`src/rtl/mem_arbiter_if.sv`:
```
// mem_arbiter_if: fetch port, load/store port and memory bus of the
// two-port memory arbiter.
//   slave  - the arbiter side
//   master - the core/memory side
interface mem_arbiter_if #(
  parameter int AW = 16,
  parameter int DW = 16
);
  logic          if_req;
  logic [AW-1:0] if_addr;
  logic          if_ack;
  logic [DW-1:0] if_rdata;

  logic          d_req;
  logic          d_we;
  logic [AW-1:0] d_addr;
  logic [DW-1:0] d_wdata;
  logic          d_ack;
  logic [DW-1:0] d_rdata;

  logic [AW-1:0] mem_addr;
  logic [DW-1:0] mem_wdata;
  logic          mem_we;
  logic [DW-1:0] mem_rdata;

  logic          busy;

  modport slave (
    input  if_req, if_addr, d_req, d_we, d_addr, d_wdata, mem_rdata,
    output if_ack, if_rdata, d_ack, d_rdata, mem_addr, mem_wdata, mem_we, busy
  );

  modport master (
    output if_req, if_addr, d_req, d_we, d_addr, d_wdata, mem_rdata,
    input  if_ack, if_rdata, d_ack, d_rdata, mem_addr, mem_wdata, mem_we, busy
  );
endinterface

```
`src/rtl/mem_arbiter.sv`:
```
// mem_arbiter: shares one word-addressed memory between the instruction
// fetch path and the load/store path. One access per IDLE->ACCESS->RESP
// round trip (3 cycles). All outputs are registered.
//
// Optional feature macro: ARB_ROUND_ROBIN_EN
//   defined   - ties go to the side that did not win the last grant
//               (first tie after reset goes to fetch)
//   undefined - ties always go to the data side
module mem_arbiter #(
  parameter int AW = 16,
  parameter int DW = 16
) (
  input  logic          clk,
  input  logic          rst,
  mem_arbiter_if.slave  bus
);

  typedef enum logic [1:0] {IDLE, ACCESS, RESP} state_t;

  state_t        state;
  logic          owner_d;   // 1 = data side owns the current access
  logic          grant_d;   // data side wins the pending arbitration
  logic [AW-1:0] mem_addr_q;
  logic [DW-1:0] mem_wdata_q;
  logic          mem_we_q;
  logic          if_ack_q;
  logic          d_ack_q;
  logic [DW-1:0] if_rdata_q;
  logic [DW-1:0] d_rdata_q;
  logic          busy_q;

`ifdef ARB_ROUND_ROBIN_EN
  logic          last_d;    // 1 = last grant went to the data side

  // Tie goes to whoever lost the previous grant.
  always_comb begin
    grant_d = bus.d_req && (!bus.if_req || !last_d);
  end
`else
  // Data side has fixed priority over fetch.
  always_comb begin
    grant_d = bus.d_req;
  end
`endif

  // Arbitration FSM; mem_we doubles as the latched write flag while in ACCESS.
  always_ff @(posedge clk or posedge rst) begin
    if (rst) begin
      state       <= IDLE;
      owner_d     <= 1'b0;
      mem_addr_q  <= '0;
      mem_wdata_q <= '0;
      mem_we_q    <= 1'b0;
      if_ack_q    <= 1'b0;
      d_ack_q     <= 1'b0;
      if_rdata_q  <= '0;
      d_rdata_q   <= '0;
      busy_q      <= 1'b0;
`ifdef ARB_ROUND_ROBIN_EN
      last_d      <= 1'b1;
`endif
    end else begin
      case (state)
        IDLE: begin
          if (bus.if_req || bus.d_req) begin
            owner_d    <= grant_d;
            mem_addr_q <= grant_d ? bus.d_addr : bus.if_addr;
            if (grant_d) mem_wdata_q <= bus.d_wdata;
            mem_we_q   <= grant_d && bus.d_we;
            busy_q     <= 1'b1;
            state      <= ACCESS;
`ifdef ARB_ROUND_ROBIN_EN
            last_d     <= grant_d;
`endif
          end
        end
        ACCESS: begin
          mem_we_q <= 1'b0;
          if (!mem_we_q) begin
            if (owner_d) d_rdata_q  <= bus.mem_rdata;
            else         if_rdata_q <= bus.mem_rdata;
          end
          d_ack_q  <= owner_d;
          if_ack_q <= !owner_d;
          state    <= RESP;
        end
        RESP: begin
          d_ack_q  <= 1'b0;
          if_ack_q <= 1'b0;
          busy_q   <= 1'b0;
          state    <= IDLE;
        end
        default: state <= IDLE;
      endcase
    end
  end

  assign bus.mem_addr  = mem_addr_q;
  assign bus.mem_wdata = mem_wdata_q;
  assign bus.mem_we    = mem_we_q;
  assign bus.if_ack    = if_ack_q;
  assign bus.d_ack     = d_ack_q;
  assign bus.if_rdata  = if_rdata_q;
  assign bus.d_rdata   = d_rdata_q;
  assign bus.busy      = busy_q;

endmodule

```
`src/flat_wrapper.sv`:
```
// flat-port wrapper written by rule: the top's interface ports become plain ports
module mem_arbiter_flat 
#(
  parameter int AW = 16,
  parameter int DW = 16
)
  (clk, rst, bus_if_req, bus_if_addr, bus_d_req, bus_d_we, bus_d_addr, bus_d_wdata, bus_mem_rdata, bus_if_ack, bus_if_rdata, bus_d_ack, bus_d_rdata, bus_mem_addr, bus_mem_wdata, bus_mem_we, bus_busy);
  mem_arbiter_if #(.AW(AW), .DW(DW)) bus_i ();
  input  logic clk;
  input  logic rst;
  input wire logic [$bits(bus_i.if_req)-1:0] bus_if_req;
  input wire logic [$bits(bus_i.if_addr)-1:0] bus_if_addr;
  input wire logic [$bits(bus_i.d_req)-1:0] bus_d_req;
  input wire logic [$bits(bus_i.d_we)-1:0] bus_d_we;
  input wire logic [$bits(bus_i.d_addr)-1:0] bus_d_addr;
  input wire logic [$bits(bus_i.d_wdata)-1:0] bus_d_wdata;
  input wire logic [$bits(bus_i.mem_rdata)-1:0] bus_mem_rdata;
  output wire logic [$bits(bus_i.if_ack)-1:0] bus_if_ack;
  output wire logic [$bits(bus_i.if_rdata)-1:0] bus_if_rdata;
  output wire logic [$bits(bus_i.d_ack)-1:0] bus_d_ack;
  output wire logic [$bits(bus_i.d_rdata)-1:0] bus_d_rdata;
  output wire logic [$bits(bus_i.mem_addr)-1:0] bus_mem_addr;
  output wire logic [$bits(bus_i.mem_wdata)-1:0] bus_mem_wdata;
  output wire logic [$bits(bus_i.mem_we)-1:0] bus_mem_we;
  output wire logic [$bits(bus_i.busy)-1:0] bus_busy;
  assign bus_i.if_req = bus_if_req;
  assign bus_i.if_addr = bus_if_addr;
  assign bus_i.d_req = bus_d_req;
  assign bus_i.d_we = bus_d_we;
  assign bus_i.d_addr = bus_d_addr;
  assign bus_i.d_wdata = bus_d_wdata;
  assign bus_i.mem_rdata = bus_mem_rdata;
  assign bus_if_ack = bus_i.if_ack;
  assign bus_if_rdata = bus_i.if_rdata;
  assign bus_d_ack = bus_i.d_ack;
  assign bus_d_rdata = bus_i.d_rdata;
  assign bus_mem_addr = bus_i.mem_addr;
  assign bus_mem_wdata = bus_i.mem_wdata;
  assign bus_mem_we = bus_i.mem_we;
  assign bus_busy = bus_i.busy;
  mem_arbiter #(.AW(AW), .DW(DW)) u_core (.clk(clk), .rst(rst), .bus(bus_i));
endmodule
```
`config.mk`:
```
export PLATFORM = asap7
export DESIGN_NAME = mem_arbiter_flat
export DESIGN_NICKNAME = d
export VERILOG_FILES = /design/src/rtl/mem_arbiter_if.sv /design/src/rtl/mem_arbiter.sv /design/src/flat_wrapper.sv
export SDC_FILE = /design/constraint.sdc
export NUM_CORES = 1
export LEC_CHECK = 0
export BUFFER_PORTS_ARGS = -buffer_cell BUFx2_ASAP7_75t_R
export CAP_MARGIN = 10
export CELL_PAD_IN_SITES_DETAIL_PLACEMENT = 0
export CELL_PAD_IN_SITES_GLOBAL_PLACEMENT = 2
export CORE_MARGIN = 0.75
export CORE_UTILIZATION = 35
export CORNER = BC
export CTS_CLUSTER_SIZE = 10
export DETAILED_ROUTE_END_ITERATION = 8
export PLACE_DENSITY = 0.94
export SYNTH_ARGS = -nofsm -noshare
export SYNTH_HDL_FRONTEND = slang
export SYNTH_SLANG_ARGS = --single-unit
```
`constraint.sdc`:
```
# times in ps, capacitances in fF
create_clock -name clk -period 280 [get_ports clk]
set_input_delay 56 -clock clk [delete_from_list [all_inputs] [get_ports clk]]
set_output_delay 56 -clock clk [all_outputs]
set_load 1 [all_outputs]
```
# Yosys cells after proc, flatten, opt, wreduce, memory -nomap -nowiden
# Index checks and enable logic that the tools add are counted.
totals:
  in_bits: 69
  regBits: 71
op_classes:
  n_mux: 9
  bitwise_logic: 2
  n_reduce_logical: 13
  n_eq_ne: 3
ops:
  columns: ["operator", "count"]
  rows:
  - ["$mux 16", 1]
  - ["$reduce_and 3->1", 3]
  - ["$pmux 1 s2", 4]
  - ["$reduce_and 2->1", 3]
  - ["$reduce_bool 2->1", 3]
  - ["$pmux 2 s2", 1]
  - ["$eq 2x1->1 const B", 1]
  - ["$eq 2x2->1 const B", 1]
  - ["$logic_not 2->1", 1]
  - ["$mux 1", 2]
  - ["$mux 2", 1]
  - ["$ne 2x1->1 const B", 1]
  - ["$not 1->1", 2]
  - ["$logic_and 1x1->1", 1]
  - ["$logic_not 1->1", 1]
  - ["$logic_or 1x1->1", 1]

# Longest topological paths before layout
# Gate-level depths: netlist of run 1.
logic_depth:
  word_depth: 3
  depth_mapped: 8
  ltp_nobuf: 5

# Least setup slack after synthesis of run 1
# Ideal clock, no wire load.
synth_timing:
  path_kind: "input to register"
  from: "input bus_d_req"
  to: "register u_core.mem_addr_q[0] (netlist: u_core.bus.mem_addr[0])"
  cell_stages: 8
  path_slack_ps: 101.6
  t_arrival_ps: 163.2
  setup_ps: 15.2
  path_buffers: 3
  t_required_ps: 264.8
  path_cell_list: "BUFx6f -> NOR2x2 -> OR3x1 -> BUFx6f -> INVx5 -> BUFx12f -> OA211x2 -> AOI21x1"
synth_via:
  elab_chain_cells: 2
  word_cells_on_any_way: 3
  classes_between: "mux: 1; reduce/logical: 2"
synth_lines:
  columns: ["item", "line", "text"]
  rows:
  - ["start: declaration", "flat_wrapper.sv:13", "input wire logic [$bits(bus_i.d_req)-1:0] bus_d_req;"]
  - ["$logic_or 1x1->1", "mem_arbiter.sv:65", "if (bus.if_req || bus.d_req) begin"]
  - ["$reduce_and 2->1 (no line)", null, null]
  - ["end signal: assignment", "mem_arbiter.sv:67", "mem_addr_q <= grant_d ? bus.d_addr : bus.if_addr;"]
  - ["end: declaration", "mem_arbiter.sv:23", "logic [AW-1:0] mem_addr_q;"]
# Parallel ways exist; a longest one is shown, timed or not.
# A chain may end at the register's enable or synchronous reset.

# Worst setup path in the final report of run 1
layout_timing:
  from: "register u_core.mem_we_q (netlist: u_core.bus.mem_we)"
  to: "output bus_mem_we"
layout_rtl:
  columns: ["item", "line", "text"]
  rows:
  - ["start: declaration", "mem_arbiter.sv:25", "logic mem_we_q;"]
  - ["start signal: assignment", "mem_arbiter.sv:69", "mem_we_q <= grant_d && bus.d_we;"]
  - ["end: declaration", "flat_wrapper.sv:24", "output wire logic [$bits(bus_i.mem_we)-1:0] bus_mem_we;"]
# No word-level cell between the ends.

==> results of run 1 <==
==> cell type report <==
cell class              count  area, um2  share of cell area, %
multi-input cells         164       17.4                   25.8
well taps                  88       2.57                   3.81
repair buffers            146       10.8                   16.1
clock buffers              14       1.81                   2.68
tie cells                  71       3.11                   4.61
inverters                 105       4.68                   6.94
clock inverters             1      0.102                  0.151
flip-flops and latches     71       26.9                   39.9
==> through the flow <==
| stage | area [um2] | worst slack (ps) |
|---|---|---|
| floorplan | 54.6 | 96.9 |
| global placement | 65.5 | 88.2 |
| detailed placement | 65.5 | 86.5 |
| CTS | 67.4 | 54.5 |
| global route | 67.4 | 48.9 |
| finish | 67.4 | 55.7 |
==> power groups by stage <==
stage,sequential (W),combinational (W),clock (W)
after floorplan,0.000818,0.000700,0
after global placement,0.000823,0.000943,0
after detailed placement,0.000825,0.000952,0
after CTS,0.000815,0.000953,0.000300
after global routing,0.000824,0.00100,0.000314
final,0.000813,0.000947,0.000296
==> cells by family after synthesis <==
family | Yosys count
buffers and inverters | 133
AOI/OAI and AO/OA | 87
and+or+nand+nor | 77
DFF | 71
other | 1
==> worst register-to-register path, stage by stage (launching register included) <==
cell and delay [ps]:
DFFASRHQNx1 47, BUFx3 33, OR4x1 80, AOI21x1 28
==> per-layer routing <==
| metal | vias to the layer above | part of all wire, % |
|---|---|---|
| M1 | 1513 | - |
| M2 | 2136 | 37 |
| M3 | 244 | 46 |
| M4 | 87 | 11 |
| M5 | 0 | 6.3 |
| M6 | 0 | 0 |
| M7 | - | 0 |
==> cells in the mapped netlist <==
library cell  instances  area share, %
NAND3x1               1           0.31
NOR2x1                2           0.34
BUFx3                 3           0.51
OR3x1                 1           0.17
AO21x1                4           0.68
BUFx6f                2           0.57
AND2x2                1           0.17
OR5x1                16            3.6
BUFx12f               1           0.51
BUFx2                21            3.0
AO32x1                2           0.45
AND4x2                1           0.23
INVx2                 1           0.11
AND3x1                1           0.17
AOI21x1              32            7.2
OR2x2                 2           0.34
INVx5                 1           0.20
OA211x2              17            3.9
NOR2x2                1           0.28
TIEHIx1               1          0.085
BUFx4f                1           0.23
OA21x2               32            6.3
AND5x1               16            3.6
OR4x1                 1           0.20
NAND2x1              34            5.8
DFFASRHQNx1          71             52
INVx1               103            8.7
==> flip-flops by register name, summed over array words and instances, names as in the netlist <==
| name | cells |
|---|---|
| u_core.bus.mem_addr | 16 |
| u_core.bus.d_rdata | 16 |
| u_core.bus.busy | 1 |
| u_core.owner_d | 1 |
| u_core.bus.mem_wdata | 16 |
| u_core.bus.d_ack | 1 |
| u_core.bus.mem_we | 1 |
| u_core.state | 2 |
| u_core.bus.if_ack | 1 |
| u_core.bus.if_rdata | 16 |
==> final timing paths <==
path	from	cells past startpoint	end
worst max-delay path	u_core.bus.mem_we	4	bus_mem_we
worst min-delay path	bus_d_wdata[9]	2	u_core.bus.mem_wdata[9]
worst max register to register	u_core.state[0]	3	u_core.bus.if_rdata[15]
worst min register to register	u_core.bus.mem_addr[13]	1	u_core.bus.mem_addr[13]
max in group asynchronous	rst	3	u_core.state[1]
min in group asynchronous	rst	2	u_core.bus.mem_wdata[1]
==> qor.yml, run 1 <==
dpl.hpwl_um: 840
ir_worst_vdd_uv: 4830
final_util_pct: 46.9
report.final.hold_viol_count: 0
synth_cell_types: 27
fmax_mhz: 4460
n_fill_cell: 797
avgSynthCellArea_um2: 0.140
crit_chain: "BUFx3 -> INVx1 -> BUFx3 -> BUFx2"
grt_overflow: 0
rsz0062_at_grt: "false"
crit_arrival_ps: 168
cp_common_cell: "BUFx3"
synth_compound_area_share_pct: 18.6
grt_pass1_wl_um: 1800
cts_tree: "done"
crit_type: "register to primary output"
nets: 637
wl_m2_um: 407
finalClockSkew_ps: 2.19
drc: 0
clkPwrFrac_pct: 14.4
instances_no_fill: 660
wl_m3_um: 503
synth_simple_gate_area_share_pct: 15.2
pwr-share-seq_pct: 39.6
crit_required_ps: 224
powerDensity_nw_per_um2: 30500
fin_tns_setup_ps: 0
post-cts-setup-buffers: 0
num_rows: 44
use_m3_pct: 14.3
switching_power_w: 0.000739
via_count: 3980
die-area_um2: 186
switching_share_pct: 35.9
cts_root_buf: "BUFx4"
p_comb_share_pct: 46.1
leakage_nw: 30.8
wire_per_inst_um: 1.67
die_h_um: 13.6
wirelength_um: 1100
status: "complete, no violations"
critPathLaunchType: "register"
layout_commonest_cell: "BUFx2"
most-common-layout-cells: "BUFx2 (137), INVx1 (102), DFFASRHQNx1 (71), TIEHIx1 (71), NAND2x1 (34)"
fin_crit_sh_pct: 80.1
clk_path_buf_depth: 2
ys_seq_elements: 71
dr_wl_m4_um: 121
cts_max_level: 3
dp_cells: 645
crit_family: "buffers and inverters"
start_util_pct: 35.8
crit_slowest_cell: "DFFASRHQNx1"
viasPerCell: 6.03
grt_pass1_vias: 4004
clock_latency_ps: 46
cts_made_buffers: 9
core_um2: 144
syn_inst: 369
yosysWarnings: 1
io_buffers: 136
end_kind: "primary output"
die_x_um: 13.6
worst_pin_slew_ps: 132
grt.busiest_layer: "M2"
synth_fa_ha_area_share_pct: 0
synth-xor-area-share_pct: 0
grtUsagem2_pct: 16.4
maxCapViolations: 0
yosysSeqAreaShare_pct: 52.3
antenna_cells: 0
r2r_slack_ps: 77
cp_slowest_stage_delay_ps: 40
cts_resized: 0
area_delta_synth_final_pct: 30.9
ctsHoldBuffers: 0
use_m4_pct: 3.82
finalHoldWorstSlack_ps: 22.8
grt_usage_pct: 7.68
maxSlewViolCount: 0
drt_first_pass_iters: 4
finalCriticalPeriod_ps: 224
path_buf_inv: 4
grt_max_degree: 37
cp_max_fo: 19
gp_congestion: 0.590
hold_path.class: "input port to register"
p_total_w: 0.00206
power.internal_w: 0.00132
slew_headroom_pct: 58.7
setup_viol_count_final: 0
syn_area_um2: 51.5
drive_gt1_share_pct: 38.1
path_clk_slew_ps: 16
cts.sink_count: 71
io_pins: 137
drtIter0Drc: 114
drtAntennaViolNets: 0
synth_comb_area_leader: "compound AO/OA/AOI/OAI gates"
(Power assumes the default switching activity.)
==> inputs of run 2 (changes only) <==
- ABC_AREA: unset -> 1
- CORE_UTILIZATION: 35 -> 34
- PLACE_DENSITY: 0.94 -> 0.88
- clock period: 280 -> 210 ps (I/O delays scaled with it)
==> run 2 against run 1 <==
Net effect: worst setup slack worse by 30 ps; register-to-register slack worse by 51 ps; cell count is 6.4% higher; area after synthesis is 14% higher; via count is 1.6% lower; sequential power is 25% higher; wire length is 1.2% higher; critical path type is now register to register; largest cell class unchanged; largest power group unchanged.
==> qor.yml, run 2 <==
status: "complete, no violations"
wl_m3_um: 486  # -3.4%
cts_max_level: 3  # unchanged
yosys.area.top_type: "DFFASRHQNx1"
cts.sink_count: 71  # unchanged
switching_share_pct: 42.0  # +6.1 points
crit_arrival_ps: 216  # +48 ps
critPathLaunchType: "register"
dp_cells: 686  # +6.4%
wirelength_um: 1110  # +1.2%
synth_flop_cell: "DFFASRHQNx1"
die_h_um: 14.7  # +7.6%
dr_wl_m4_um: 135  # +12%
fmax_mhz: 5440
drtIter0Drc: 67  # -41%
synthTopCellsByCount: "INVx1 (87), DFFASRHQNx1 (71), NOR2x1 (39)"
cts_tree: "done"
nets: 670  # +5.2%
rr_startpoint: "u_core.state[0]"
wire_per_inst_um: 1.59  # -4.9%
slew_headroom_pct: 66.4  # +7.7 points
layout_commonest_cell: "BUFx2"
cts_resized: 0  # unchanged
clkPwrFrac_pct: 13.9  # -0.5 points
leakage_nw: 32.8  # +6.6%
switching_power_w: 0.00123  # +67%
antenna_cells: 0  # unchanged
powerDensity_nw_per_um2: 39600  # +30%
worstReg2RegEnd: "u_core.bus.if_rdata[5]"
grt_overflow: 0  # unchanged
die-area_um2: 215  # +16%
start_util_pct: 34.7  # -1.2 points
ff2ff_path_depth: 5  # +2
ir_worst_vdd_uv: 7550  # +56%
gp_congestion: 0.589  # -0.15%
worst_pin_slew_ps: 108  # -24.5 ps
r2r_slack_ps: 26  # -51 ps
viasPerCell: 5.58  # -7.5%
synth.most_common_cell: "INVx1"
grt_usage_pct: 6.71  # -0.97 points
most-common-layout-cells: "BUFx2 (138), INVx1 (86), DFFASRHQNx1 (71), TIEHIx1 (71), NOR2x1 (39)"
maxCapViolations: 0  # unchanged
cts_root_buf: "BUFx4"
endpoint: "u_core.bus.if_rdata[5]"
drc: 0  # unchanged
setup_viol_count_final: 0  # unchanged
rsz0062_at_grt: "false"
dpl.hpwl_um: 868  # +3.4%
core_um2: 170  # +18%
crit_required_ps: 242  # +18 ps
drtAntennaViolNets: 0  # unchanged
io_buffers: 136  # unchanged
fin_tns_setup_ps: 0  # unchanged
ctsHoldBuffers: 0  # unchanged
p_comb_share_pct: 51.4  # +5.3 points
synthArstFlopShare_pct: 100  # unchanged
area_delta_synth_final_pct: 25.8
crit_start: "u_core.state[0]"
dp_slack_ps: 32.3  # -54.2 ps
grt_max_degree: 33  # -11%
maxSlewViolCount: 0  # unchanged
clk_path_buf_depth: 2  # unchanged
cts_made_buffers: 9  # unchanged
report.final.hold_viol_count: 0  # unchanged
synth_cell_types: 28  # +3.7%
pwr-share-seq_pct: 34.7  # -4.9 points
post-cts-setup-buffers: 0  # unchanged
path_clk_slew_ps: 17  # about the same
end_kind: "register"
hold_path.class: "input port to register"
wl_m2_um: 440  # +8.1%
drive_gt1_share_pct: 30.7  # -7.4 points
cp_max_fo: 32  # +13
ys_seq_elements: 71  # unchanged
num_rows: 48  # +9.1%
drt_first_pass_iters: 2  # -2
yosysSeqAreaShare_pct: 45.7  # -6.6 points
via_count: 3916  # -1.6%
crit_type: "register to register"
avgSynthCellArea_um2: 0.148  # +6.4%
syn_inst: 397  # +7.6%
syn_area_um2: 58.9  # +14%
fin_crit_sh_pct: 87.5
yosysWarnings: 1  # unchanged
instances_no_fill: 702  # +6.4%
finalClockSkew_ps: 2.43  # +0.238 ps
synth_top_area_share_pct: 45.7  # -6.6 points
clock_latency_ps: 46  # about the same
fin_ws_ps: 26.2  # -29.5 ps
p_total_w: 0.00294  # +43%
die_x_um: 14.7  # +7.6%
grt_pass1_wl_um: 1810  # +1.0%
power.internal_w: 0.00170  # +29%
ys_top_cells_by_area: "DFFASRHQNx1 (46%), AOI21x1 (6.5%), OAI21x1 (6.5%)"
grt_pass1_vias: 3834  # -4.2%
io_pins: 137  # unchanged
finalCriticalPeriod_ps: 184
run 2: cell count changes in the layout (fill, tap and decap cells not counted), moves of 12 or more:
| cell | before | now |
|---|---|---|
| NAND3x1 | 1 | 16 |
| OA211x2 | 17 | 0 |
| AND5x1 | 16 | 0 |
| OA21x2 | 32 | 0 |
| NOR2x1 | 2 | 39 |
| INVx1 | 102 | 86 |
| NOR2x2 | 1 | 13 |
| OAI21x1 | 0 | 33 |
| AO21x1 | 4 | 19 |
| NOR3x1 | 0 | 16 |
| OR5x1 | 16 | 0 |
run 2: area by class of cell:
| cell class | instances | area [um2] |
|---|---|---|
| Sequential cell | 71 | 26.9 |
| Fill cell | 905 | 95.9 |
| Clock buffer | 15 | 1.94 |
| Multi-Input combinational cell | 210 | 24.0 |
| Tie cell | 71 | 3.11 |
| Timing Repair Buffer | 147 | 11.2 |
| Tap cell | 96 | 2.80 |
| Inverter | 91 | 4.17 |
| Clock inverter | 1 | 0.0729 |
run 2: per-stage QoR:
step                      hold slack (ps)  utilization [%]  instance area (um2)
after global routing                 1.57             43.6                 74.1
after CTS                            2.89             43.6                 74.1
after floorplan                      36.9                -                 62.0
final                                5.47             43.6                 74.1
after global placement               37.7             42.4                 72.1
after detailed placement             38.0             42.4                 72.1
run 2: logic make-up (layout without fill, tap and decap cells):
logic type	after synthesis	count (layout)	share of synthesized area, %
AO/OA/AOI/OAI	86	86	16.1
flip-flops	71	71	45.7
AND/OR/NAND/NOR	124	124	24.5
other	1	71	0.0742
buffers and inverters	115	254	13.6
run 2: how the worst min path moves through the flow:
stage                        startpoint                       end  cells after the start  slack, ps
2_1_floorplan  u_core.bus.mem_wdata[10]  u_core.bus.mem_wdata[10]                      1         37
4_1_cts                        bus_d_we         u_core.bus.mem_we                      3          3
3_3_place_gp    u_core.bus.mem_wdata[7]   u_core.bus.mem_wdata[7]                      1         38
3_5_place_dp    u_core.bus.mem_wdata[3]   u_core.bus.mem_wdata[3]                      1         38
5_1_grt                        bus_d_we         u_core.bus.mem_we                      3          2
6_report                       bus_d_we         u_core.bus.mem_we                      3          5
run 2: routing by layer:
layer,GRT usage [%],share of wire [%]
M3,11.9,44
M2,14.9,39
M6,0,0
M7,0,0
M4,3.62,12
M5,2.96,4.7
run 2: power by group through the flow:
stage / logic, W / registers, W / clock network, W
3_3_place_gp: 0.00152 / 0.00103 / 0
5_1_grt: 0.00160 / 0.00103 / 0.000434
4_1_cts: 0.00153 / 0.00102 / 0.000418
3_5_place_dp: 0.00153 / 0.00104 / 0
6_report: 0.00151 / 0.00102 / 0.000408
2_1_floorplan: 0.00131 / 0.00101 / 0
run 2: critical path, stage by stage (launching register included):
cell         delay, ps
DFFASRHQNx1         75
INVx8               11
NAND3x2             11
BUFx6f              31
NOR3x1              22
NOR2x2               9
==> inputs of run 3 (changes only) <==
==> constraint.sdc (replaced) <==
# times in ps, capacitances in fF
create_clock -name clk -period 170 [get_ports clk]
set_input_delay 8.5 -clock clk [delete_from_list [all_inputs] [get_ports clk]]
set_output_delay 8.5 -clock clk [all_outputs]
set_load 1 [all_outputs]
==> run 3 against run 2 <==
Net effect: sequential share of layout area down 5.4 points; wire length up 11%; clock skew up 0.48 ps; via count up 19%; count of clock-buffer cells in the layout unchanged; critical path depth up 1; clock power up 25%; hold slack worse by 4.3 ps; final area up 18%; maximum frequency up 11%.
==> qor.yml, run 3 (synthesis gave the netlist of run 2 again) <==
status: "complete, no violations"
drive_gt1_share_pct: 46.0  # +15 points
grt_usage_pct: 7.52  # +0.80 points
ir_worst_vdd_uv: 10500  # +40%
io_pins: 137  # unchanged
worst_pin_slew_ps: 80.8  # -26.8 ps
report.final.hold_viol_count: 0  # unchanged
grt_max_degree: 33  # unchanged
n_fill_cell: 930  # +2.8%
nets: 840  # +25%
clk_path_buf_depth: 2  # unchanged
rr_startpoint: "u_core.state[1]"
viasPerCell: 5.33  # -4.5%
cp_max_fo: 26  # -19%
hold_path.class: "input port to asynchronous set/reset pin"
most-common-layout-cells: "BUFx2 (292), INVx1 (86), DFFASRHQNx1 (71), TIEHIx1 (71), NOR2x1 (39)"
finalClockSkew_ps: 2.91  # +0.483 ps
via_count: 4644  # +19%
clock_latency_ps: 46  # about the same
die-area_um2: 215  # unchanged
powerDensity_nw_per_um2: 45300  # +14%
ff2ff_path_depth: 6  # +1
fmax_mhz: 6020  # +11%
slew_headroom_pct: 74.8  # +8.4 points
setup_viol_count_final: 0  # unchanged
crit_type: "register to register"
clkPwrFrac_pct: 13.0  # -0.9 points
io_buffers: 136  # unchanged
switching_power_w: 0.00160  # +30%
finalHoldWorstSlack_ps: 1.21  # -4.26 ps
finalCriticalPeriod_ps: 166  # -17.6 ps
maxSlewViolCount: 0  # unchanged
crit_arrival_ps: 199  # -17 ps
drt_first_pass_iters: 3  # +1
pwr-share-seq_pct: 31.4  # -3.3 points
path_clk_slew_ps: 17  # about the same
area_delta_synth_final_pct: 47.9
layout_commonest_cell: "BUFx2"
drc: 0  # unchanged
cts_made_buffers: 9  # unchanged
core_um2: 170  # unchanged
die_h_um: 14.7  # unchanged
antenna_cells: 0  # unchanged
wire_per_inst_um: 1.42  # -10%
end_kind: "register"
switching_share_pct: 40.6  # -1.4 points
cts_tree: "done"
maxCapViolations: 0  # unchanged
fin_crit_sh_pct: 97.7  # +10 points
grt_pass1_wl_um: 2070  # +14%
drtAntennaViolNets: 0  # unchanged
rsz0062_at_grt: "false"
critPathLaunchType: "register"
leakage_nw: 41.6  # +27%
die_x_um: 14.7  # unchanged
drtIter0Drc: 74  # +10%
grt_pass1_vias: 4684  # +22%
cts.sink_count: 71  # unchanged
start_util_pct: 34.7  # unchanged
cts_max_level: 3  # unchanged
crit_required_ps: 203  # -39 ps
num_rows: 48  # unchanged
power.internal_w: 0.00235  # +38%
wirelength_um: 1240  # +11%
worstReg2RegEnd: "u_core.bus.mem_wdata[6]"
dpl.hpwl_um: 911  # +4.9%
gp_congestion: 0.562  # -4.7%
fin_tns_setup_ps: 0  # unchanged
p_comb_share_pct: 55.6  # +4.2 points
grt_overflow: 0  # unchanged
r2r_slack_ps: 4  # -22 ps
cts_root_buf: "BUFx4"
-- run 3: cell count changes in the layout (fill, tap and decap cells not counted), moves of 2 or more --
cell / previous run / this run
BUFx6f: 5 / 8
BUFx2: 138 / 292
BUFx8: 1 / 3
BUFx3: 6 / 17
-- run 3: per-stage QoR --
| stage | utilization [%] | setup slack, ps | area [um2] | power (W) | std cells |
|---|---|---|---|---|---|
| floorplan | - | 6.37 | 62.0 | 0.00287 | 467 |
| global placement | 43.1 | -2.20 | 73.2 | 0.00322 | 696 |
| detailed placement | 43.1 | -4.72 | 73.2 | 0.00324 | 696 |
| CTS | 50.5 | 1.58 | 85.8 | 0.00393 | 856 |
| global route | 51.3 | 0.410 | 87.2 | 0.00412 | 872 |
| finish | 51.3 | 3.86 | 87.2 | 0.00395 | 872 |
-- run 3: final cells by class --
class                   instances  area, um2  share of cell area [%]
clock buffers                  15       1.98                    2.27
clock inverters                 1     0.0729                  0.0836
inverters                      91       4.20                    4.82
multi-input cells             210       24.0                    27.5
flip-flops and latches         71       26.9                    30.9
well taps                      96       2.80                    3.21
tie cells                      71       3.11                    3.56
repair buffers                317       24.1                    27.7
-- run 3: power by group through the flow --
| stage | registers, W | clock network, W | logic, W |
|---|---|---|---|
| after CTS | 0.00124 | 0.000522 | 0.00217 |
| after floorplan | 0.00124 | 0 | 0.00162 |
| final | 0.00124 | 0.000511 | 0.00220 |
| after detailed placement | 0.00126 | 0 | 0.00198 |
| after global placement | 0.00125 | 0 | 0.00196 |
| after global routing | 0.00126 | 0.000543 | 0.00232 |
-- run 3: how the worst max path moves through the flow --
stage / startpoint / to / slack (ps) / cells past startpoint
final: u_core.state[1] / u_core.bus.mem_wdata[6] / 4 / 6
after global routing: u_core.state[1] / u_core.bus.mem_addr[15] / 0.4 / 7
after CTS: u_core.state[1] / u_core.bus.mem_wdata[6] / 2 / 6
after detailed placement: u_core.owner_d / u_core.bus.if_rdata[11] / -5 / 3
after global placement: u_core.owner_d / u_core.bus.if_rdata[11] / -2 / 3
after floorplan: u_core.state[1] / u_core.bus.mem_wdata[10] / 6 / 5
-- run 3: what timing repair did --
| item | CTS | global route |
|---|---|---|
| endpoints found under the setup margin | 16 | 24 |
| pin swaps | 0 | 1 |
| hold buffers | 144 | 11 |
| endpoints found under the hold margin | 88 | 10 |
| gates resized for setup | 1 | 4 |
| setup buffers | 0 | 5 |
-- run 3: worst max-delay path: stages, from the launching register on --
cell	delay, ps
DFFASRHQNx1	45
BUFx3	19
AND3x2	26
BUFx12f	18
NAND2x1	12
OAI21x1	7
BUFx2	15
-- run 3: per-layer routing --
metal  GRT usage [%]  vias up  wire length [um]
M1                 -     1875                 -
M2              15.2     2477               455
M3              15.2      227               607
M4              4.09       65               135
M5              2.42        0                42
M6                 0        0                 0
M7                 0        -                 0
